The PDK used here is ASAP7 with modified .lib files: the timing, capacitance and power values were changed, while the .lef, .gds and wire RC files are unchanged. All results below are for the modified .lib, and differ from what the original PDK gives.

## src/rtl/alu_pkg.sv

```systemverilog
// Shared ALU definitions: ALUOp encodings, 4-bit ALU control codes, FSM states.
// Latency: n/a (constants and types only).
// Backpressure: n/a.
package alu_pkg;

   // Main-decoder ALUOp encodings
   localparam logic [1:0] ALUOP_LS = 2'b00;   // load/store address add
   localparam logic [1:0] ALUOP_BR = 2'b01;   // branch compare subtract
   localparam logic [1:0] ALUOP_R  = 2'b10;   // R-type, funct fields decide
   localparam logic [1:0] ALUOP_I  = 2'b11;   // I-type, funct3 decides

   // ALU control codes
   localparam logic [3:0] ALU_AND  = 4'b0000;
   localparam logic [3:0] ALU_OR   = 4'b0001;
   localparam logic [3:0] ALU_ADD  = 4'b0010;
   localparam logic [3:0] ALU_SUB  = 4'b0110;
   localparam logic [3:0] ALU_XOR  = 4'b0111;
   localparam logic [3:0] ALU_SLL  = 4'b1000;
   localparam logic [3:0] ALU_SRL  = 4'b1001;
   localparam logic [3:0] ALU_SRA  = 4'b1010;
   localparam logic [3:0] ALU_SLT  = 4'b1011;
   localparam logic [3:0] ALU_SLTU = 4'b1100;
   localparam logic [3:0] ALU_MUL  = 4'b1101;

   // funct7 value marking the multiply/divide extension group
   localparam logic [6:0] FUNCT7_MULDIV = 7'b0000001;

   // Execution FSM states
   typedef enum logic [1:0] {
      ST_IDLE = 2'd0,
      ST_MULT = 2'd1,
      ST_HOLD = 2'd2
   } state_t;

endpackage

```

## src/rtl/alu_ctrl_dec.sv

```systemverilog
// ALU control decoder: ALUOp/funct3/funct7 -> 4-bit ALU control code.
// Latency: purely combinational.
// Backpressure: none, no state.
module alu_ctrl_dec
   import alu_pkg::*;
(
   input  logic [1:0] i_alu_op,
   input  logic [2:0] i_funct3,
   input  logic [6:0] i_funct7,
   output logic [3:0] o_alu_ctrl
);

   logic [3:0] w_rtype_ctrl;

   // funct3 table shared by R-type and I-type; funct7[5] picks SUB and SRA
   always_comb begin
      w_rtype_ctrl = ALU_ADD;
      case (i_funct3)
         3'b000:  w_rtype_ctrl = i_funct7[5] ? ALU_SUB : ALU_ADD;
         3'b001:  w_rtype_ctrl = ALU_SLL;
         3'b010:  w_rtype_ctrl = ALU_SLT;
         3'b011:  w_rtype_ctrl = ALU_SLTU;
         3'b100:  w_rtype_ctrl = ALU_XOR;
         3'b101:  w_rtype_ctrl = i_funct7[5] ? ALU_SRA : ALU_SRL;
         3'b110:  w_rtype_ctrl = ALU_OR;
         default: w_rtype_ctrl = ALU_AND;
      endcase
   end

   // Top-level decode: fixed ops for LS/BR, MUL group only for R-type,
   // and I-type never subtracts (no funct7 on an add-immediate)
   always_comb begin
      o_alu_ctrl = ALU_ADD;
      case (i_alu_op)
         ALUOP_LS: o_alu_ctrl = ALU_ADD;
         ALUOP_BR: o_alu_ctrl = ALU_SUB;
         ALUOP_R: begin
            if (i_funct7 == FUNCT7_MULDIV)
               o_alu_ctrl = (i_funct3 == 3'b000) ? ALU_MUL : ALU_ADD;
            else
               o_alu_ctrl = w_rtype_ctrl;
         end
         default: begin
            if (i_funct3 == 3'b000)
               o_alu_ctrl = ALU_ADD;
            else
               o_alu_ctrl = w_rtype_ctrl;
         end
      endcase
   end

endmodule

```

## src/rtl/alu_exec_unit.sv

```systemverilog
// ALU execute unit: single-cycle ops plus a WIDTH-step shift-add multiplier.
// Latency: 1 cycle for ALU ops, WIDTH+1 cycles for MUL (no early exit).
// Backpressure: result held in HOLD until out_ready; in_ready low in MULT and stalled HOLD.
module alu_exec_unit
   import alu_pkg::*;
#(
   parameter int WIDTH   = 32,
   parameter int SHAMT_W = $clog2(WIDTH)
)
(
   input  logic             clk,
   input  logic             reset,
   input  logic             in_valid,
   output logic             in_ready,
   input  logic [1:0]       ALUOp,
   input  logic [2:0]       funct3,
   input  logic [6:0]       funct7,
   input  logic [WIDTH-1:0] a,
   input  logic [WIDTH-1:0] b,
   output logic             out_valid,
   input  logic             out_ready,
   output logic [WIDTH-1:0] result,
   output logic             zero,
   output logic             busy
);

   // count spans 0..WIDTH, one extra bit keeps WIDTH representable
   localparam int                 CNT_W    = SHAMT_W + 1;
   localparam logic [CNT_W-1:0]   CNT_LAST = CNT_W'(WIDTH - 1);

   state_t             r_state;
   logic [WIDTH-1:0]   r_result;
   logic               r_zero;
   logic               r_out_valid;
   logic               r_busy;
   logic [WIDTH-1:0]   r_acc;
   logic [WIDTH-1:0]   r_mcand;
   logic [WIDTH-1:0]   r_mplier;
   logic [CNT_W-1:0]   r_count;

   logic [3:0]         w_alu_ctrl;
   logic [WIDTH-1:0]   w_alu_res;
   logic [SHAMT_W-1:0] w_shamt;
   logic               w_is_mul;
   logic               w_in_ready;
   logic               w_accept;
   logic [WIDTH-1:0]   w_acc_next;

   alu_ctrl_dec u_dec (
      .i_alu_op   (ALUOp),
      .i_funct3   (funct3),
      .i_funct7   (funct7),
      .o_alu_ctrl (w_alu_ctrl)
   );

   assign w_shamt    = b[SHAMT_W-1:0];
   assign w_is_mul   = (w_alu_ctrl == ALU_MUL);
   // HOLD frees the slot in the same cycle the consumer takes the result
   assign w_in_ready = (r_state == ST_IDLE) || ((r_state == ST_HOLD) && out_ready);
   assign w_accept   = in_valid && w_in_ready;
   assign w_acc_next = r_acc + (r_mplier[0] ? r_mcand : '0);

   assign in_ready  = w_in_ready;
   assign out_valid = r_out_valid;
   assign result    = r_result;
   assign zero      = r_zero;
   assign busy      = r_busy;

   // Single-cycle ALU datapath; MUL is produced by the iterative path instead
   always_comb begin
      w_alu_res = '0;
      case (w_alu_ctrl)
         ALU_AND:  w_alu_res = a & b;
         ALU_OR:   w_alu_res = a | b;
         ALU_ADD:  w_alu_res = a + b;
         ALU_SUB:  w_alu_res = a - b;
         ALU_XOR:  w_alu_res = a ^ b;
         ALU_SLL:  w_alu_res = a << w_shamt;
         ALU_SRL:  w_alu_res = a >> w_shamt;
         ALU_SRA:  w_alu_res = $unsigned($signed(a) >>> w_shamt);
         ALU_SLT:  w_alu_res = {{(WIDTH-1){1'b0}}, ($signed(a) < $signed(b))};
         ALU_SLTU: w_alu_res = {{(WIDTH-1){1'b0}}, (a < b)};
         default:  w_alu_res = '0;
      endcase
   end

   // Control FSM with registered result/zero/out_valid/busy; reset wins over any handshake
   always_ff @(posedge clk) begin
      if (reset) begin
         r_state     <= ST_IDLE;
         r_result    <= '0;
         r_zero      <= 1'b0;
         r_out_valid <= 1'b0;
         r_busy      <= 1'b0;
         r_acc       <= '0;
         r_mcand     <= '0;
         r_mplier    <= '0;
         r_count     <= '0;
      end else begin
         case (r_state)
            ST_IDLE, ST_HOLD: begin
               if (w_accept) begin
                  if (w_is_mul) begin
                     r_mcand     <= a;
                     r_mplier    <= b;
                     r_acc       <= '0;
                     r_count     <= '0;
                     r_state     <= ST_MULT;
                     r_out_valid <= 1'b0;
                     r_busy      <= 1'b1;
                  end else begin
                     r_result    <= w_alu_res;
                     r_zero      <= (w_alu_res == '0);
                     r_state     <= ST_HOLD;
                     r_out_valid <= 1'b1;
                  end
               end else if ((r_state == ST_HOLD) && out_ready) begin
                  r_state     <= ST_IDLE;
                  r_out_valid <= 1'b0;
               end
            end
            ST_MULT: begin
               r_acc    <= w_acc_next;
               r_mcand  <= r_mcand << 1;
               r_mplier <= r_mplier >> 1;
               r_count  <= r_count + 1'b1;
               if (r_count == CNT_LAST) begin
                  r_result    <= w_acc_next;
                  r_zero      <= (w_acc_next == '0);
                  r_state     <= ST_HOLD;
                  r_out_valid <= 1'b1;
                  r_busy      <= 1'b0;
               end
            end
            default: begin
               r_state     <= ST_IDLE;
               r_out_valid <= 1'b0;
               r_busy      <= 1'b0;
            end
         endcase
      end
   end

endmodule

```

## config.mk

```make
export PLATFORM = asap7
export DESIGN_NAME = alu_exec_unit
export DESIGN_NICKNAME = d
export VERILOG_FILES = /design/src/rtl/alu_pkg.sv /design/src/rtl/alu_ctrl_dec.sv /design/src/rtl/alu_exec_unit.sv
export SDC_FILE = /design/constraint.sdc
export NUM_CORES = 1
export LEC_CHECK = 0
export BUFFER_PORTS_ARGS = -buffer_cell BUFx4_ASAP7_75t_R
export CAP_MARGIN = 20
export CORE_MARGIN = 0.5
export CORE_UTILIZATION = 46
export CORNER = TC
export DETAILED_ROUTE_END_ITERATION = 8
export HOLD_SLACK_MARGIN = 2.0
export PLACE_DENSITY_LB_ADDON = 0.12
export REMOVE_ABC_BUFFERS = 1
export SYNTH_ARGS = -nofsm -noshare
export SYNTH_HDL_FRONTEND = slang
export SYNTH_SLANG_ARGS = --single-unit
export TC_NLDM_LIB_FILES = /design/modified/asap7sc7p5t_AO_RVT_TT_nldm_211120.lib /design/modified/asap7sc7p5t_INVBUF_RVT_TT_nldm_220122.lib /design/modified/asap7sc7p5t_OA_RVT_TT_nldm_211120.lib /design/modified/asap7sc7p5t_SIMPLE_RVT_TT_nldm_211120.lib /design/modified/asap7sc7p5t_SEQ_RVT_TT_nldm_220123.lib
```

## constraint.sdc

```tcl
# times in ps, capacitances in fF
create_clock -name clk -period 969 [get_ports clk]
set_clock_uncertainty 10 [all_clocks]
set_input_delay 290.7 -clock clk [delete_from_list [all_inputs] [get_ports clk]]
set_output_delay 290.7 -clock clk [all_outputs]
set_load 1 [all_outputs]
```

## asap7_excerpts/config.mk

```make
# Excerpt of asap7/config.mk
# The design's config.mk overrides what is set with ?=.
export DONT_USE_CELLS          = *x1p*_ASAP7* *xp*_ASAP7*
export DONT_USE_CELLS          += SDF* ICG*
export IO_PLACER_H             ?= M4
export IO_PLACER_V             ?= M5
export PLACE_DENSITY ?= 0.60
export MIN_ROUTING_LAYER       ?= M2
export MIN_CLK_ROUTING_LAYER   ?= M4
export MAX_ROUTING_LAYER       ?= M7
```

## asap7_excerpts/tech.lef

```lef
# Excerpt of asap7/lef/asap7_tech_1x_201209.lef
LAYER M1
  TYPE ROUTING ;
  DIRECTION VERTICAL ;
  PITCH 0.036 ;
  WIDTH 0.018 ;
END M1
LAYER M2
  TYPE ROUTING ;
  DIRECTION HORIZONTAL ;
  WIDTH 0.018 ;
  PITCH 0.045 0.036 ;
END M2
LAYER M3
  TYPE ROUTING ;
  DIRECTION VERTICAL ;
  PITCH 0.036 ;
  WIDTH 0.018 ;
END M3
LAYER M4
  TYPE ROUTING ;
  DIRECTION HORIZONTAL ;
  PITCH 0.048 ;
  WIDTH 0.024 ;
END M4
LAYER M5
  TYPE ROUTING ;
  DIRECTION VERTICAL ;
  PITCH 0.048 ;
  WIDTH 0.024 ;
END M5
LAYER M6
  TYPE ROUTING ;
  DIRECTION HORIZONTAL ;
  PITCH 0.064 ;
  WIDTH 0.032 ;
END M6
LAYER M7
  TYPE ROUTING ;
  DIRECTION VERTICAL ;
  PITCH 0.064 ;
  WIDTH 0.032 ;
  TYPE ROUTING ;
  DIRECTION VERTICAL ;
END M7
# Excerpt of asap7/lef/asap7sc7p5t_28_R_1x_220121a.lef
SITE asap7sc7p5t
  CLASS CORE ;
  SIZE 0.054 BY 0.270 ;
END asap7sc7p5t
```

## asap7_excerpts/setRC.tcl

```tcl
# Excerpt of asap7/setRC.tcl
# kohm/um and fF/um, for estimates until the routed wires are extracted.
set_layer_rc -layer M2 -resistance 4.62311E-02 -capacitance 1.84542E-01
set_layer_rc -layer M3 -resistance 3.63251E-02 -capacitance 1.53955E-01
set_layer_rc -layer M4 -resistance 2.03083E-02 -capacitance 1.89434E-01
set_layer_rc -layer M5 -resistance 1.93005E-02 -capacitance 1.71593E-01
set_layer_rc -layer M6 -resistance 1.18619E-02 -capacitance 1.76146E-01
set_layer_rc -layer M7 -resistance 1.25311E-02 -capacitance 1.47030E-01
set_wire_rc -signal -resistance 3.23151E-02 -capacitance 1.73323E-01
set_wire_rc -clock -resistance 5.13971E-02 -capacitance 1.44549E-01
```

## asap7_excerpts/modified/cells.lib

```liberty
/* modified .lib: these are not the original PDK's values */
/* An excerpt, not the whole library; the values are the modified ones that the flow read. It holds,
   for a selection of cell families, the type with the most instances after synthesis of run 1. It
   also covers part of the worst setup path after layout of run 1. Some of that path's arcs have
   their delay table, with only the index points near the path's slews and loads. Of an arc's
   conditions, only those that set its delay on the path are kept. The other tables are samples, cut
   to their first index points. All files have the units and conditions of the first. Other cells,
   attributes and tables are omitted. */
/* /design/modified/asap7sc7p5t_AO_RVT_TT_nldm_211120.lib (modified) */
library (asap7sc7p5t_AO_RVT_TT_nldm_211120) {
  delay_model : table_lookup;
  capacitive_load_unit (1,ff);
  leakage_power_unit : "1pW";
  time_unit : "1ps";
  voltage_unit : "1V";
  nom_voltage : 0.7;
  lu_table_template (delay_template_7x7_x1) {
    variable_1 : input_net_transition;
    variable_2 : total_output_net_capacitance;
  }
  power_lut_template (power_template_7x7_x1) {
    variable_1 : input_transition_time;
    variable_2 : total_output_net_capacitance;
  }
  cell (AO21x1_ASAP7_75t_R) {
    area : 0.08748;
    leakage_power () {
      value : 190.493;
    }
    pin (Y) {
      direction : output;
      function : "(A1 * A2) + (B)";
      internal_power () {
        related_pin : "B";
        when : "(!A1 * !A2)";
        rise_power (power_template_7x7_x1) {
          index_1 ("5, 10, 20");
          index_2 ("0.72, 1.44");
          values ( \
            "0.0929862, 0.0967159", \
            "0.089159, 0.092678", \
            "0.0854091, 0.0883749" \
          );
        }
      }
    }
    pin (A1) {
      direction : input;
      capacitance : 0.622748;
      rise_capacitance : 0.622748;
      fall_capacitance : 0.613176;
    }
    pin (A2) {
      direction : input;
      capacitance : 0.638422;
      rise_capacitance : 0.638422;
      fall_capacitance : 0.637963;
    }
    pin (B) {
      direction : input;
      capacitance : 0.639225;
      rise_capacitance : 0.632251;
      fall_capacitance : 0.639225;
    }
  }
  cell (AOI221x1_ASAP7_75t_R) {
    area : 0.20412;
    pin (Y) {
      direction : output;
      function : "(!A1 * !B1 * !C) + (!A1 * !B2 * !C) + (!A2 * !B1 * !C) + (!A2 * !B2 * !C)";
      timing () {
        related_pin : "B2";
        timing_sense : negative_unate;
        timing_type : combinational;
        when : "(A1 * !A2 * B1 * !C)";
        cell_fall (delay_template_7x7_x1) {
          index_1 ("20, 40, 80");
          index_2 ("2.88, 5.76");
          values ( \
            "33.524, 52.5105", \
            "39.093, 58.11", \
            "48.3467, 69.0185" \
          );
        }
      }
    }
    pin (A1) {
      direction : input;
      capacitance : 0.98815;
      rise_capacitance : 0.969438;
      fall_capacitance : 0.98815;
    }
    pin (A2) {
      direction : input;
      capacitance : 0.935717;
      rise_capacitance : 0.926001;
      fall_capacitance : 0.935717;
    }
    pin (B1) {
      direction : input;
      capacitance : 0.987795;
      rise_capacitance : 0.97386;
      fall_capacitance : 0.987795;
    }
    pin (B2) {
      direction : input;
      capacitance : 0.942038;
      rise_capacitance : 0.935088;
      fall_capacitance : 0.942038;
    }
    pin (C) {
      direction : input;
      capacitance : 0.973564;
      rise_capacitance : 0.973564;
      fall_capacitance : 0.97274;
    }
  }
}
/* /design/modified/asap7sc7p5t_INVBUF_RVT_TT_nldm_220122.lib (modified) */
library (asap7sc7p5t_INVBUF_RVT_TT_nldm_211120) {
  lu_table_template (delay_template_7x7_x1) {
    variable_1 : input_net_transition;
    variable_2 : total_output_net_capacitance;
  }
  cell (BUFx2_ASAP7_75t_R) {
    area : 0.0729;
    leakage_power () {
      value : 233.288;
    }
    pin (Y) {
      direction : output;
      function : "A";
    }
    pin (A) {
      direction : input;
      capacitance : 0.550307;
      rise_capacitance : 0.550307;
      fall_capacitance : 0.550257;
    }
  }
  cell (BUFx4_ASAP7_75t_R) {
    area : 0.10206;
    pin (Y) {
      direction : output;
      function : "A";
      timing () {
        related_pin : "A";
        timing_sense : positive_unate;
        timing_type : combinational;
        cell_fall (delay_template_7x7_x1) {
          index_1 ("5, 10, 20");
          index_2 ("11.52, 23.04");
          values ( \
            "40.4756, 52.0492", \
            "42.3283, 53.9429", \
            "46.3892, 58.0125" \
          );
        }
      }
    }
    pin (A) {
      direction : input;
      capacitance : 0.554914;
      rise_capacitance : 0.554914;
      fall_capacitance : 0.554752;
    }
  }
  cell (INVx1_ASAP7_75t_R) {
    area : 0.04374;
    leakage_power () {
      value : 108.457;
    }
    pin (Y) {
      direction : output;
      function : "!A";
      timing () {
        related_pin : "A";
        timing_sense : negative_unate;
        timing_type : combinational;
        cell_fall (delay_template_7x7_x1) {
          index_1 ("40, 80");
          index_2 ("1.44, 2.88");
          values ( \
            "14.7928, 20.4041", \
            "19.6859, 27.5532" \
          );
        }
      }
    }
    pin (A) {
      direction : input;
      capacitance : 0.570334;
      rise_capacitance : 0.570334;
      fall_capacitance : 0.570075;
    }
  }
}
/* /design/modified/asap7sc7p5t_OA_RVT_TT_nldm_211120.lib (modified) */
library (asap7sc7p5t_OA_RVT_TT_nldm_211120) {
  lu_table_template (delay_template_7x7_x1) {
    variable_1 : input_net_transition;
    variable_2 : total_output_net_capacitance;
  }
  power_lut_template (power_template_7x7_x1) {
    variable_1 : input_transition_time;
    variable_2 : total_output_net_capacitance;
  }
  cell (OA211x2_ASAP7_75t_R) {
    area : 0.11664;
    leakage_power () {
      value : 182.213;
    }
    pin (Y) {
      direction : output;
      function : "(A1 * B * C) + (A2 * B * C)";
      internal_power () {
        related_pin : "C";
        when : "(!A1 * A2 * B)";
        rise_power (power_template_7x7_x1) {
          index_1 ("5, 10");
          index_2 ("1.44, 2.88");
          values ( \
            "0.135014, 0.139449", \
            "0.1336, 0.138134" \
          );
        }
      }
    }
    pin (A1) {
      direction : input;
      capacitance : 0.473449;
      rise_capacitance : 0.468629;
      fall_capacitance : 0.473449;
    }
    pin (A2) {
      direction : input;
      capacitance : 0.501401;
      rise_capacitance : 0.501151;
      fall_capacitance : 0.501401;
    }
    pin (B) {
      direction : input;
      capacitance : 0.381998;
      rise_capacitance : 0.381998;
      fall_capacitance : 0.375923;
    }
    pin (C) {
      direction : input;
      capacitance : 0.39232;
      rise_capacitance : 0.39232;
      fall_capacitance : 0.38398;
    }
  }
  cell (OA221x2_ASAP7_75t_R) {
    area : 0.23328;
    pin (Y) {
      direction : output;
      function : "(A1 * B1 * C) + (A1 * B2 * C) + (A2 * B1 * C) + (A2 * B2 * C)";
      timing () {
        related_pin : "A2";
        timing_sense : positive_unate;
        timing_type : combinational;
        when : "(!A1 * B1 * !B2 * C)";
        cell_rise (delay_template_7x7_x1) {
          index_1 ("10, 20, 40");
          index_2 ("1.44, 2.88");
          values ( \
            "19.1292, 22.2215", \
            "20.679, 23.7654", \
            "23.085, 26.2311" \
          );
        }
      }
    }
    pin (A1) {
      direction : input;
      capacitance : 0.840072;
      rise_capacitance : 0.840072;
      fall_capacitance : 0.831785;
    }
    pin (A2) {
      direction : input;
      capacitance : 0.900264;
      rise_capacitance : 0.900264;
      fall_capacitance : 0.884723;
    }
    pin (B1) {
      direction : input;
      capacitance : 0.822166;
      rise_capacitance : 0.822166;
      fall_capacitance : 0.814997;
    }
    pin (B2) {
      direction : input;
      capacitance : 0.885178;
      rise_capacitance : 0.885178;
      fall_capacitance : 0.871097;
    }
    pin (C) {
      direction : input;
      capacitance : 0.87118;
      rise_capacitance : 0.870666;
      fall_capacitance : 0.87118;
    }
  }
}
/* /design/modified/asap7sc7p5t_SIMPLE_RVT_TT_nldm_211120.lib (modified) */
library (asap7sc7p5t_SIMPLE_RVT_TT_nldm_211120) {
  lu_table_template (delay_template_7x7_x1) {
    variable_1 : input_net_transition;
    variable_2 : total_output_net_capacitance;
  }
  cell (AND2x2_ASAP7_75t_R) {
    area : 0.08748;
    leakage_power () {
      value : 238.16;
    }
    pin (Y) {
      direction : output;
      function : "(A * B)";
    }
    pin (A) {
      direction : input;
      capacitance : 0.43016;
      rise_capacitance : 0.43016;
      fall_capacitance : 0.418392;
    }
    pin (B) {
      direction : input;
      capacitance : 0.468427;
      rise_capacitance : 0.468162;
      fall_capacitance : 0.468427;
    }
  }
  cell (AND5x1_ASAP7_75t_R) {
    area : 0.11664;
    pin (Y) {
      direction : output;
      function : "(A * B * C * D * E)";
      timing () {
        related_pin : "D";
        timing_sense : positive_unate;
        timing_type : combinational;
        cell_fall (delay_template_7x7_x1) {
          index_1 ("5, 10");
          index_2 ("5.76, 11.52");
          values ( \
            "34.0427, 50.6332", \
            "35.5424, 52.1286" \
          );
        }
      }
    }
    pin (A) {
      direction : input;
      capacitance : 0.458754;
      rise_capacitance : 0.457053;
      fall_capacitance : 0.458754;
    }
    pin (B) {
      direction : input;
      capacitance : 0.416219;
      rise_capacitance : 0.416219;
      fall_capacitance : 0.406712;
    }
    pin (C) {
      direction : input;
      capacitance : 0.415393;
      rise_capacitance : 0.415393;
      fall_capacitance : 0.404849;
    }
    pin (D) {
      direction : input;
      capacitance : 0.416674;
      rise_capacitance : 0.416674;
      fall_capacitance : 0.405188;
    }
    pin (E) {
      direction : input;
      capacitance : 0.449471;
      rise_capacitance : 0.449471;
      fall_capacitance : 0.437092;
    }
  }
  cell (MAJx2_ASAP7_75t_R) {
    area : 0.13122;
    leakage_power () {
      value : 310.693;
    }
    pin (Y) {
      direction : output;
      function : "(A * B) + (A * C) + (B * C)";
      timing () {
        related_pin : "C";
        timing_sense : positive_unate;
        timing_type : combinational;
        when : "(!A * B)";
        cell_fall (delay_template_7x7_x1) {
          index_1 ("20, 40");
          index_2 ("1.44, 2.88, 5.76");
          values ( \
            "45.5128, 50.6343, 59.0629", \
            "53.0234, 58.1286, 66.5832" \
          );
        }
      }
    }
    pin (A) {
      direction : input;
      capacitance : 0.687261;
      rise_capacitance : 0.686842;
      fall_capacitance : 0.687261;
    }
    pin (B) {
      direction : input;
      capacitance : 1.29687;
      rise_capacitance : 1.28659;
      fall_capacitance : 1.29687;
    }
    pin (C) {
      direction : input;
      capacitance : 1.10286;
      rise_capacitance : 1.10286;
      fall_capacitance : 1.1019;
    }
  }
  cell (NAND2x1_ASAP7_75t_R) {
    area : 0.08748;
    leakage_power () {
      value : 186.12;
    }
    pin (Y) {
      direction : output;
      function : "(!A) + (!B)";
      timing () {
        related_pin : "A";
        timing_sense : negative_unate;
        timing_type : combinational;
        cell_rise (delay_template_7x7_x1) {
          index_1 ("5, 10, 20");
          index_2 ("0.72, 1.44");
          values ( \
            "9.13185, 11.7403", \
            "10.6414, 13.3355", \
            "13.8606, 16.504" \
          );
        }
      }
    }
    pin (A) {
      direction : input;
      capacitance : 0.940674;
      rise_capacitance : 0.940674;
      fall_capacitance : 0.906272;
    }
    pin (B) {
      direction : input;
      capacitance : 0.940814;
      rise_capacitance : 0.939401;
      fall_capacitance : 0.940814;
    }
  }
  cell (NOR2x1_ASAP7_75t_R) {
    area : 0.08748;
    leakage_power () {
      value : 170.691;
    }
    pin (Y) {
      direction : output;
      function : "(!A * !B)";
      timing () {
        related_pin : "A";
        timing_sense : negative_unate;
        timing_type : combinational;
        cell_rise (delay_template_7x7_x1) {
          index_1 ("5, 10, 20");
          index_2 ("0.72, 1.44, 2.88");
          values ( \
            "10.3507, 13.4797, 19.6439", \
            "12.0276, 15.1813, 21.3775", \
            "14.69, 18.1993, 24.4288" \
          );
        }
      }
    }
    pin (A) {
      direction : input;
      capacitance : 1.21165;
      rise_capacitance : 1.16613;
      fall_capacitance : 1.21165;
    }
    pin (B) {
      direction : input;
      capacitance : 1.23079;
      rise_capacitance : 1.23079;
      fall_capacitance : 1.2278;
    }
  }
  cell (OR2x2_ASAP7_75t_R) {
    area : 0.08748;
    leakage_power () {
      value : 168.208;
    }
    pin (Y) {
      direction : output;
      function : "(A) + (B)";
      timing () {
        related_pin : "A";
        timing_sense : positive_unate;
        timing_type : combinational;
        cell_rise (delay_template_7x7_x1) {
          index_1 ("5, 10, 20");
          index_2 ("1.44, 2.88, 5.76");
          values ( \
            "19.9984, 23.645, 30.1682", \
            "21.9053, 25.569, 32.0953", \
            "25.545, 29.1615, 35.685" \
          );
        }
      }
    }
    pin (A) {
      direction : input;
      capacitance : 0.562456;
      rise_capacitance : 0.549958;
      fall_capacitance : 0.562456;
    }
    pin (B) {
      direction : input;
      capacitance : 0.578048;
      rise_capacitance : 0.578048;
      fall_capacitance : 0.57671;
    }
  }
  cell (XNOR2x2_ASAP7_75t_R) {
    area : 0.16038;
    leakage_power () {
      value : 347.709;
    }
    pin (Y) {
      direction : output;
      function : "(A * B) + (!A * !B)";
    }
    pin (A) {
      direction : input;
      capacitance : 0.972655;
      rise_capacitance : 0.968393;
      fall_capacitance : 0.972655;
    }
    pin (B) {
      direction : input;
      capacitance : 0.940348;
      rise_capacitance : 0.940348;
      fall_capacitance : 0.83577;
    }
  }
  cell (XOR2x2_ASAP7_75t_R) {
    area : 0.16038;
    pin (Y) {
      direction : output;
      function : "(A * !B) + (!A * B)";
      timing () {
        related_pin : "B";
        timing_sense : negative_unate;
        timing_type : combinational;
        when : "A";
        cell_rise (delay_template_7x7_x1) {
          index_1 ("80, 160");
          index_2 ("1.44, 2.88");
          values ( \
            "58.7618, 63.0422", \
            "72.2592, 76.5694" \
          );
        }
      }
    }
    pin (A) {
      direction : input;
      capacitance : 0.920837;
      rise_capacitance : 0.839147;
      fall_capacitance : 0.920837;
    }
    pin (B) {
      direction : input;
      capacitance : 0.972031;
      rise_capacitance : 0.972031;
      fall_capacitance : 0.964337;
    }
  }
}
/* /design/modified/asap7sc7p5t_SEQ_RVT_TT_nldm_220123.lib (modified) */
library (asap7sc7p5t_SEQ_RVT_TT_nldm_220123) {
  lu_table_template (delay_template_7x7) {
    variable_1 : input_net_transition;
    variable_2 : total_output_net_capacitance;
  }
  power_lut_template (passive_power_template_7x1) {
    variable_1 : input_transition_time;
  }
  cell (DFFHQNx1_ASAP7_75t_R) {
    area : 0.2916;
    leakage_power () {
      value : 443.392;
    }
    pin (QN) {
      direction : output;
      function : "IQN";
      timing () {
        related_pin : "CLK";
        timing_sense : non_unate;
        timing_type : rising_edge;
        cell_rise (delay_template_7x7) {
          index_1 ("5, 10");
          index_2 ("0.72, 1.44");
          values ( \
            "59.5447, 65.7333", \
            "61.7364, 67.9319" \
          );
        }
      }
    }
    pin (CLK) {
      direction : input;
      capacitance : 0.579178;
      rise_capacitance : 0.57885;
      fall_capacitance : 0.579178;
      internal_power () {
        when : "(!D * !QN)";
        fall_power (passive_power_template_7x1) {
          index_1 ("5, 10, 20");
          values ( \
            "0.677128, 0.673078, 0.666117" \
          );
        }
      }
    }
    pin (D) {
      direction : input;
      capacitance : 0.681763;
      rise_capacitance : 0.681763;
      fall_capacitance : 0.677961;
    }
    ff (IQN,IQNN) {
      clocked_on : "CLK";
      next_state : "!D";
    }
  }
}
```

Results with the modified .lib:
==> Use of the excerpt's cells after synthesis of run 1 <==
{ "synth_cell_usage": {"columns": ["cell", "count", "total_area_um2"], "rows": [
  ["AO21x1", 272, 23.795],
  ["BUFx2", 219, 15.965],
  ["OA211x2", 198, 23.095],
  ["INVx1", 171, 7.480],
  ["AND2x2", 162, 14.172],
  ["NAND2x1", 152, 13.297],
  ["NOR2x1", 143, 12.510],
  ["DFFHQNx1", 138, 40.241],
  ["XNOR2x2", 96, 15.396],
  ["OR2x2", 86, 7.523],
  ["MAJx2", 70, 9.185],
  ["XOR2x2", 57, 9.142],
  ["AND5x1", 17, 1.983],
  ["AOI221x1", 9, 1.837],
  ["OA221x2", 2, 0.467],
  ["BUFx4", 2, 0.204],
  ["other types (33)", 788, 97.948],
  ["total", 2582, 294.239]
]} }

==> Worst setup path after layout of run 1, arc by arc <==
Extracted parasitics: loads include the wires, and delays are computed at the effective capacitance, not at the whole load.
{ "layout_launch": {"path_kind": "input-to-reg", "port_arrival_ps": 290.7} }
{ "layout_path_arcs": {"columns": ["cell", "arc", "edges", "wire_delay_in_ps", "in_slew_ps", "fanout", "load_fF", "arc_delay_ps"], "rows": [
  ["BUFx4", "A -> Y", "fall -> fall", 0.0, 0.1, 18, 19.27, 37.6],
  ["AND2x2", "B -> Y", "fall -> fall", 15.1, 70.2, 2, 2.61, 35.5],
  ["FAx1", "CI -> CON", "fall -> rise", 0.1, 14.0, 1, 0.80, 31.6],
  ["INVx1", "A -> Y", "rise -> fall", 0.1, 68.2, 2, 2.26, 22.3],
  ["MAJx2", "C -> Y", "fall -> fall", 0.1, 26.0, 3, 3.42, 54.3],
  ["AO211x2", "A2 -> Y", "fall -> fall", 0.3, 30.9, 1, 0.72, 31.7],
  ["AND5x1", "D -> Y", "fall -> fall", 0.1, 9.6, 2, 2.61, 26.2],
  ["OAI21x1", "A1 -> Y", "fall -> rise", 0.3, 19.7, 2, 3.31, 20.6],
  ["AOI221x1", "B2 -> Y", "rise -> fall", 1.0, 31.3, 4, 5.03, 50.4],
  ["XOR2x2", "B -> Y", "fall -> rise", 0.5, 88.6, 1, 0.95, 58.7],
  ["OA221x2", "A2 -> Y", "rise -> rise", 0.1, 13.3, 2, 1.91, 20.5],
  ["AND5x1", "E -> Y", "rise -> rise", 0.4, 14.0, 1, 0.89, 37.3],
  ["AND5x1", "D -> Y", "rise -> rise", 0.1, 15.7, 1, 1.92, 40.9],
  ["AND5x1", "D -> Y", "rise -> rise", 0.5, 23.6, 1, 0.47, 36.9],
  ["AND5x1", "D -> Y", "rise -> rise", 0.0, 12.8, 1, 0.71, 36.2],
  ["AO21x2", "A2 -> Y", "rise -> rise", 0.1, 14.8, 1, 0.72, 24.7]
]} }
{ "layout_capture": {"t_arrival_ps": 875.1, "t_required_ps": 1032.0, "slack_ps": 156.8} }

Results with the modified .lib:
==> results of run 1 <==
==> worst paths after layout <==
kind	end	from	depth (start not counted)	slack, ps
worst min register to register	r_mplier[25]$_SDFFE_PP0P_	r_mplier[26]$_SDFFE_PP0P_	1	58
worst min-delay path	r_mplier[25]$_SDFFE_PP0P_	r_mplier[26]$_SDFFE_PP0P_	1	58
worst max register to register	result[30]$_SDFFE_PP0P_	r_mplier[0]$_SDFFE_PP0P_	15	210
worst max-delay path	zero$_SDFFE_PP0P_	b[0]	16	157
==> cell usage in the layout (no fill, tap or decap), drive strengths merged, types with 6 or more instances in the layout <==
| master | netlist | final |
|---|---|---|
| AND2 | 162 | 162 |
| AND3 | 54 | 54 |
| AND4 | 27 | 27 |
| AND5 | 17 | 17 |
| AO21 | 273 | 273 |
| AO211 | 6 | 6 |
| AO22 | 38 | 38 |
| AO221 | 37 | 37 |
| AO31 | 12 | 12 |
| AO32 | 29 | 29 |
| AOI21 | 60 | 60 |
| AOI211 | 109 | 109 |
| AOI22 | 17 | 17 |
| AOI221 | 9 | 9 |
| BUF | 242 | 175 |
| DFFHQN | 138 | 138 |
| INV | 171 | 182 |
| MAJ | 70 | 70 |
| NAND2 | 153 | 153 |
| NOR2 | 143 | 143 |
| NOR3 | 6 | 6 |
| OA21 | 153 | 153 |
| OA211 | 198 | 198 |
| OA22 | 11 | 11 |
| OA222 | 8 | 8 |
| OAI21 | 37 | 37 |
| OAI22 | 15 | 15 |
| OR2 | 86 | 86 |
| OR3 | 84 | 84 |
| OR4 | 37 | 37 |
| OR5 | 8 | 8 |
| XNOR2 | 96 | 96 |
| XOR2 | 57 | 57 |
==> area by class of cell <==
| type | instances | area share [%] |
|---|---|---|
| multi-input cells | 2031 | 74.5 |
| flip-flops and latches | 138 | 13.2 |
| repair buffers | 156 | 5.18 |
| inverters | 171 | 2.45 |
| well taps | 233 | 2.22 |
| clock buffers | 19 | 1.94 |
| clock inverters | 13 | 0.548 |
==> power by group through the flow <==
stage	combinational (mW)	clock (mW)	sequential, mW
floorplan	0.190	0	0.215
global placement	0.266	0	0.216
detailed placement	0.267	0	0.216
CTS	0.267	0.213	0.209
global route	0.279	0.219	0.209
finish	0.272	0.211	0.209
==> routing by layer <==
metal  track usage [%]  vias to the layer above  routed length [um]
M7                   0                        -                   0
M6                   0                        0                   6
M5                3.69                        4                 306
M4                4.52                      247                1110
M3                33.5                     2128                4770
M2                37.1                    14600                3480
M1                   -                     9256                   -
==> state kept, by name, summed over array words and instances, names as in the netlist <==
| name | count |
|---|---|
| out_valid | 1 |
| r_mplier | 32 |
| zero | 1 |
| r_count | 6 |
| r_state | 1 |
| r_mcand | 32 |
| busy | 1 |
| result | 32 |
| r_acc | 32 |
==> kinds of logic (layout without fill, tap and decap cells) <==
group	count (synthesis)	count (layout)	synth area share (%)
AOI/OAI and AO/OA	1024	1024	41.7
buffers and inverters	413	359	8.87
adders and majority gates	73	73	3.33
and+or+nand+nor	781	781	24.1
xor gates and xnor gates	153	153	8.34
DFF	138	138	13.7
==> per-stage QoR <==
step                      power (mW)  instances  hold WS (ps)
after global routing           0.707       2761          61.5
after global placement         0.482       2729          63.1
after detailed placement       0.483       2729          64.7
final                          0.693       2761          58.4
after floorplan                0.405       2340          61.0
after CTS                      0.689       2761          57.2
==> results.yml, run 1 <==
worst_setup_path:
  worstPathRequired_ps: 1032
  cp_num_buf_inv: 2
  cp.arrival_ps: 875
  worstSetupPathType: "in -> reg"
  path_cells: "BUFx4 -> AND2x2 -> FAx1 -> INVx1 -> MAJx2 -> AO211x2 -> AND5x1 -> OAI21x1 -> AOI221x1 -> XOR2x2 -> OA221x2 -> AND5x1 -> AND5x1 -> AND5x1 -> AND5x1 -> AO21x2"
  critical_path.slowest_cell: "XOR2x2"
  path_delay_family: "simple AND/OR/NAND/NOR gates"
  crit_fanout: 18
  crit_top_cell: "AND5x1"
  worstSetupStartpointType: "primary input"
  cp-end-kind: "register"
  slowest_delay_ps: 59
synth:
  seq_area_frac_synth_pct: 13.7
  synth_commonest_cells: "AO21x1, BUFx2, OA211x2"
  synth_cell_types: 49
  yosys.area.top_type_share_pct: 13.7
  synth-async-reset-ratio_pct: 0
  syn_area_um2: 294
  ys_warn_count: 1
  synth_most_common_cell: "AO21x1"
  synth_top_cell_by_area: "DFFHQNx1"
  postSynthCellCount: 2582
  ys.flop_type: "DFFHQNx1"
  synth.ff_latch_count: 138
  post_synth.cell_area_avg_um2: 0.114
  synthTopCellsByArea: "DFFHQNx1, AO21x1, OA211x2, AOI211x1, BUFx2"
layout:
  layout-drive-gt1-share_pct: 42.2
  syn2layout_area_growth_pct: 3.96
  fin_util_pct: 48.3
  regArea_um2: 40.3
  antenna_cells: 0
  nNetsFinal: 2598
  multi_input_area_um2: 228
  final_area_um2: 306
  nFillCells: 3481
timing:
  period_minus_slack_ps: 812
  worstMarginPinSlew_ps: 254
  timing.fmax_mhz: 1230
  timing.setup.tns_ps: 0
  setup_viol: 0
  finalCritPeriodShare_pct: 83.8
  rsz0062_at_grt: "false"
  hold_viol_final: 0
  slew_headroom_pct: 20.6
  fin_ws_ps: 157
  slew_viol_final: 0
pwr:
  p_leak_nw: 420
  power.density_mw_per_mm2: 2260
  swShare_pct: 37.7
  internal_power_uw: 431
  power_frac_seq_pct: 30.2
  clockPowerShare_pct: 30.5
  ir_worst_vdd_uv: 1850
  p_switching_uw: 261
  combPwrFrac_pct: 39.3
floorplanning:
  die_area_um2: 691
  coreArea_um2: 633
  die_x_um: 26.3
  rows: 93
  start_util_pct: 46.5
  die_y_um: 26.3
  io-pin-count: 116
clock_tree:
  cts-resized-gates: 0
  htreeDepth: 4
  clockBufferDepth: 2
  cts_buffers: 17
  clkSlewWorstSetupHoldPaths_ps: 18
  postCtsSetupRepairBufs: 0
  cts_tree: "built"
  hold_buffers: 0
  cts-root-buf: "BUFx8"
  clock-sinks: 138
  clk_latency_ps: 102
job:
  cap_violations: 0
placement:
  placed_area_um2: 298
  gp_congestion: 0.654
  port_buffers: 115
  dp_slack_ps: 71.1
  hpwl_um: 7530
routing:
  via_per_inst: 9.50
  drt-pass1-iter-count: 4
  vias: 26200
  drt_iter0_drc: 789
  route.detailed.drc: 0
  wl_per_cell_um: 3.50
  antenna_left: 0
  wirelength_um: 9680
grt:
  grt_pass1_vias: 22200
  grt_max_degree: 96
  gr-total-overflow: 0
  track_usage_pct: 16.2
  grt_pass1_wl_um: 13800
worst_hold_path:
  hold_class: "reg -> reg"
run_status:
  status: "finished, final reports clean"
No activity file was read; power rests on OpenSTA's default activity.
==> run 2, diff against run 1 <==
==> constraint.sdc (replaced) <==
# times in ps, capacitances in fF
create_clock -name clk -period 660 [get_ports clk]
set_clock_uncertainty 10 [all_clocks]
set_input_delay 198 -clock clk [delete_from_list [all_inputs] [get_ports clk]]
set_output_delay 198 -clock clk [all_outputs]
set_load 1 [all_outputs]
Results with the modified .lib:
==> run 2 against run 1 <==
  * Critical path depth shrank 1
  * Sequential power increased by 47%
  * Wire length is 3.8% higher
  * Global-route usage up 0.70 points
  * Cell count is 17% higher
  * Hold slack improved by 1.8 ps
  * Worst setup slack got worse by 160 ps
  * Clock-buffer cell count unchanged
  * The run now ends with negative setup slack unresolved
  * Sequential share of layout area shrank 1.7 points
  * Design area rose by 15%
  * First-iteration DRC count is 0.13% lower
==> results.yml, run 2 (synthesis gave the netlist of run 1 again) <==
grt:
  grt_max_degree: 89
  grtUsagem3_pct: 35.7
  gr-total-overflow: 0
  grt_use_m4_pct: 3.85
  grt_pass1_vias: 24500
  grt_pass1_wl_um: 14400
  track_usage_pct: 16.9
  grt_use_m2_pct: 38.3
  grt_busiest_layer: "M2"
pwr:
  ir_worst_vdd_uv: 2280
  p_leak_nw: 530
  power.density_mw_per_mm2: 3130
  total_power_mw: 1.10
placement:
  gp_congestion: 0.663
  hpwl_um: 8240
  port_buffers: 115
  dp.cells: 3191
  placed_area_um2: 342
floorplanning:
  coreArea_um2: 633
  die_y_um: 26.3
  die_x_um: 26.3
  start_util_pct: 46.5
  rows: 93
  die_area_um2: 691
  io-pin-count: 116
worst_setup_path:
  critical_path.slowest_cell: "OR5x1"
  ff2ff_setup_slack_ps: 11
  r2r-start: "r_mplier[0]$_SDFFE_PP0P_"
  worstSetupStartpointType: "primary input"
  cp.arrival_ps: 730
  cp_num_buf_inv: 3
  worstSetupPathType: "in -> reg"
  cp-end-kind: "register"
  worstPathRequired_ps: 726
  crit_fanout: 5
  rr_endpoint: "zero$_SDFFE_PP0P_"
  ff2ff_path_depth: 14
  path_cells: "BUFx4 -> OR4x1 -> OR5x1 -> BUFx3 -> AND4x2 -> OR3x1 -> BUFx3 -> AO32x1 -> NOR2x1 -> AND4x1 -> AND5x1 -> AND5x2 -> AND5x1 -> AND5x1 -> AO21x2"
  path_delay_family: "simple AND/OR/NAND/NOR gates"
  crit_top_cell: "AND5x1"
  slowest_delay_ps: 59
worst_hold_path:
  hold_start: "r_mplier[19]$_SDFFE_PP0P_"
  holdPathStages: 1
  hold_class: "reg -> reg"
  hold_end: "r_mplier[18]$_SDFFE_PP0P_"
clock_tree:
  cts_buffers: 17
  clk_latency_ps: 100
  cts_tree: "built"
  clockBufferDepth: 2
  cts-root-buf: "BUFx8"
  clock-sinks: 138
  htreeDepth: 4
  clkSlewWorstSetupHoldPaths_ps: 17
routing:
  wirelength_um: 10000
  drt-pass1-iter-count: 4
  route.detailed.drc: 0
  via_per_inst: 8.71
  antenna_left: 0
  vias: 28100
  wl_per_cell_um: 3.11
  drt_iter0_drc: 788
timing:
  rsz0062_at_grt: "false"
  worstMarginPinSlew_ps: 316
  timing.setup.tns_ps: -5.49
  hold_viol_final: 0
  finalCritPeriodShare_pct: 101
  period_minus_slack_ps: 664
  slew_headroom_pct: 1.38
  slew_viol_final: 0
  fin_ws_ps: -4.05
  setup_viol: 2
  timing.fmax_mhz: 1510
layout:
  nNetsFinal: 3067
  syn2layout_area_growth_pct: 19.4
  antenna_cells: 0
  multi_input_area_um2: 228
  layout-drive-gt1-share_pct: 51.5
  instances_no_fill: 3230
  nFillCells: 3490
  most-common-layout-cells: "BUFx3, AO21x1, OA211x2"
  final_area_um2: 351
  regArea_um2: 40.3
  layout_commonest_cell: "BUFx3"
run_status:
  status: "finished, violations left"
  violations: "negative setup slack"
job:
  cap_violations: 0
-- run 2: cell count changes in the layout (fill, tap and decap cells not counted), moves of 2 or more --
| cell | delta |
|---|---|
| AND3x1 | -2 |
| AND3x2 | +2 |
| BUFx3 | +409 |
| BUFx4f | +2 |
| BUFx6f | +55 |
| CKINVDCx6p67 | +2 |
| INVx5 | -4 |
-- run 2: area by class of cell --
cell class	instances	area share (%)
clock inverters	13	0.660
well taps	233	1.93
multi-input cells	2031	64.9
inverters	171	2.13
flip-flops and latches	138	11.5
clock buffers	19	1.69
repair buffers	625	17.2
-- run 2: how the worst max path moves through the flow --
stage | endpoint | slack [ps] | depth (start not counted) | startpoint
2_1_floorplan | zero$_SDFFE_PP0P_ | -374 | 15 | r_mplier[0]$_SDFFE_PP0P_
3_3_place_gp | zero$_SDFFE_PP0P_ | -109 | 15 | funct7[6]
3_5_place_dp | zero$_SDFFE_PP0P_ | -109 | 15 | funct7[6]
4_1_cts | zero$_SDFFE_PP0P_ | 2 | 15 | funct7[6]
5_1_grt | result[29]$_SDFFE_PP0P_ | 0.2 | 17 | funct7[6]
6_report | zero$_SDFFE_PP0P_ | -4 | 15 | funct7[6]
-- run 2: where the power goes --
group          switching, mW  internal (mW)  leakage, nW
registers            0.00415          0.303         58.9
clock network          0.141          0.166         19.5
logic                  0.258          0.228          452
-- run 2: metal layers --
layer | wire (um) | vias to the layer above
M1 | - | 10200
M2 | 3480 | 15500
M3 | 5030 | 2174
M4 | 1190 | 292
M5 | 336 | 2
M6 | 6 | 0
M7 | 0 | -
-- run 2: repair_timing --
item / 4_1_cts / 5_1_grt
pin swaps: 2 / 9
setup endpoints to repair: 3 / 4
hold buffers: 0 / 0
setup buffers: 1 / 5
cloned: 0 / 1
resized for setup: 4 / 7
-- run 2: metrics by stage --
stage	worst slack (ps)	utilization (%)	hold WS [ps]
3_5_place_dp	-109	54.0	64.8
4_1_cts	1.89	55.4	53.0
5_1_grt	0.234	55.5	62.0
3_3_place_gp	-109	54.0	63.8
2_1_floorplan	-374	-	61.0
6_report	-4.05	55.5	60.2
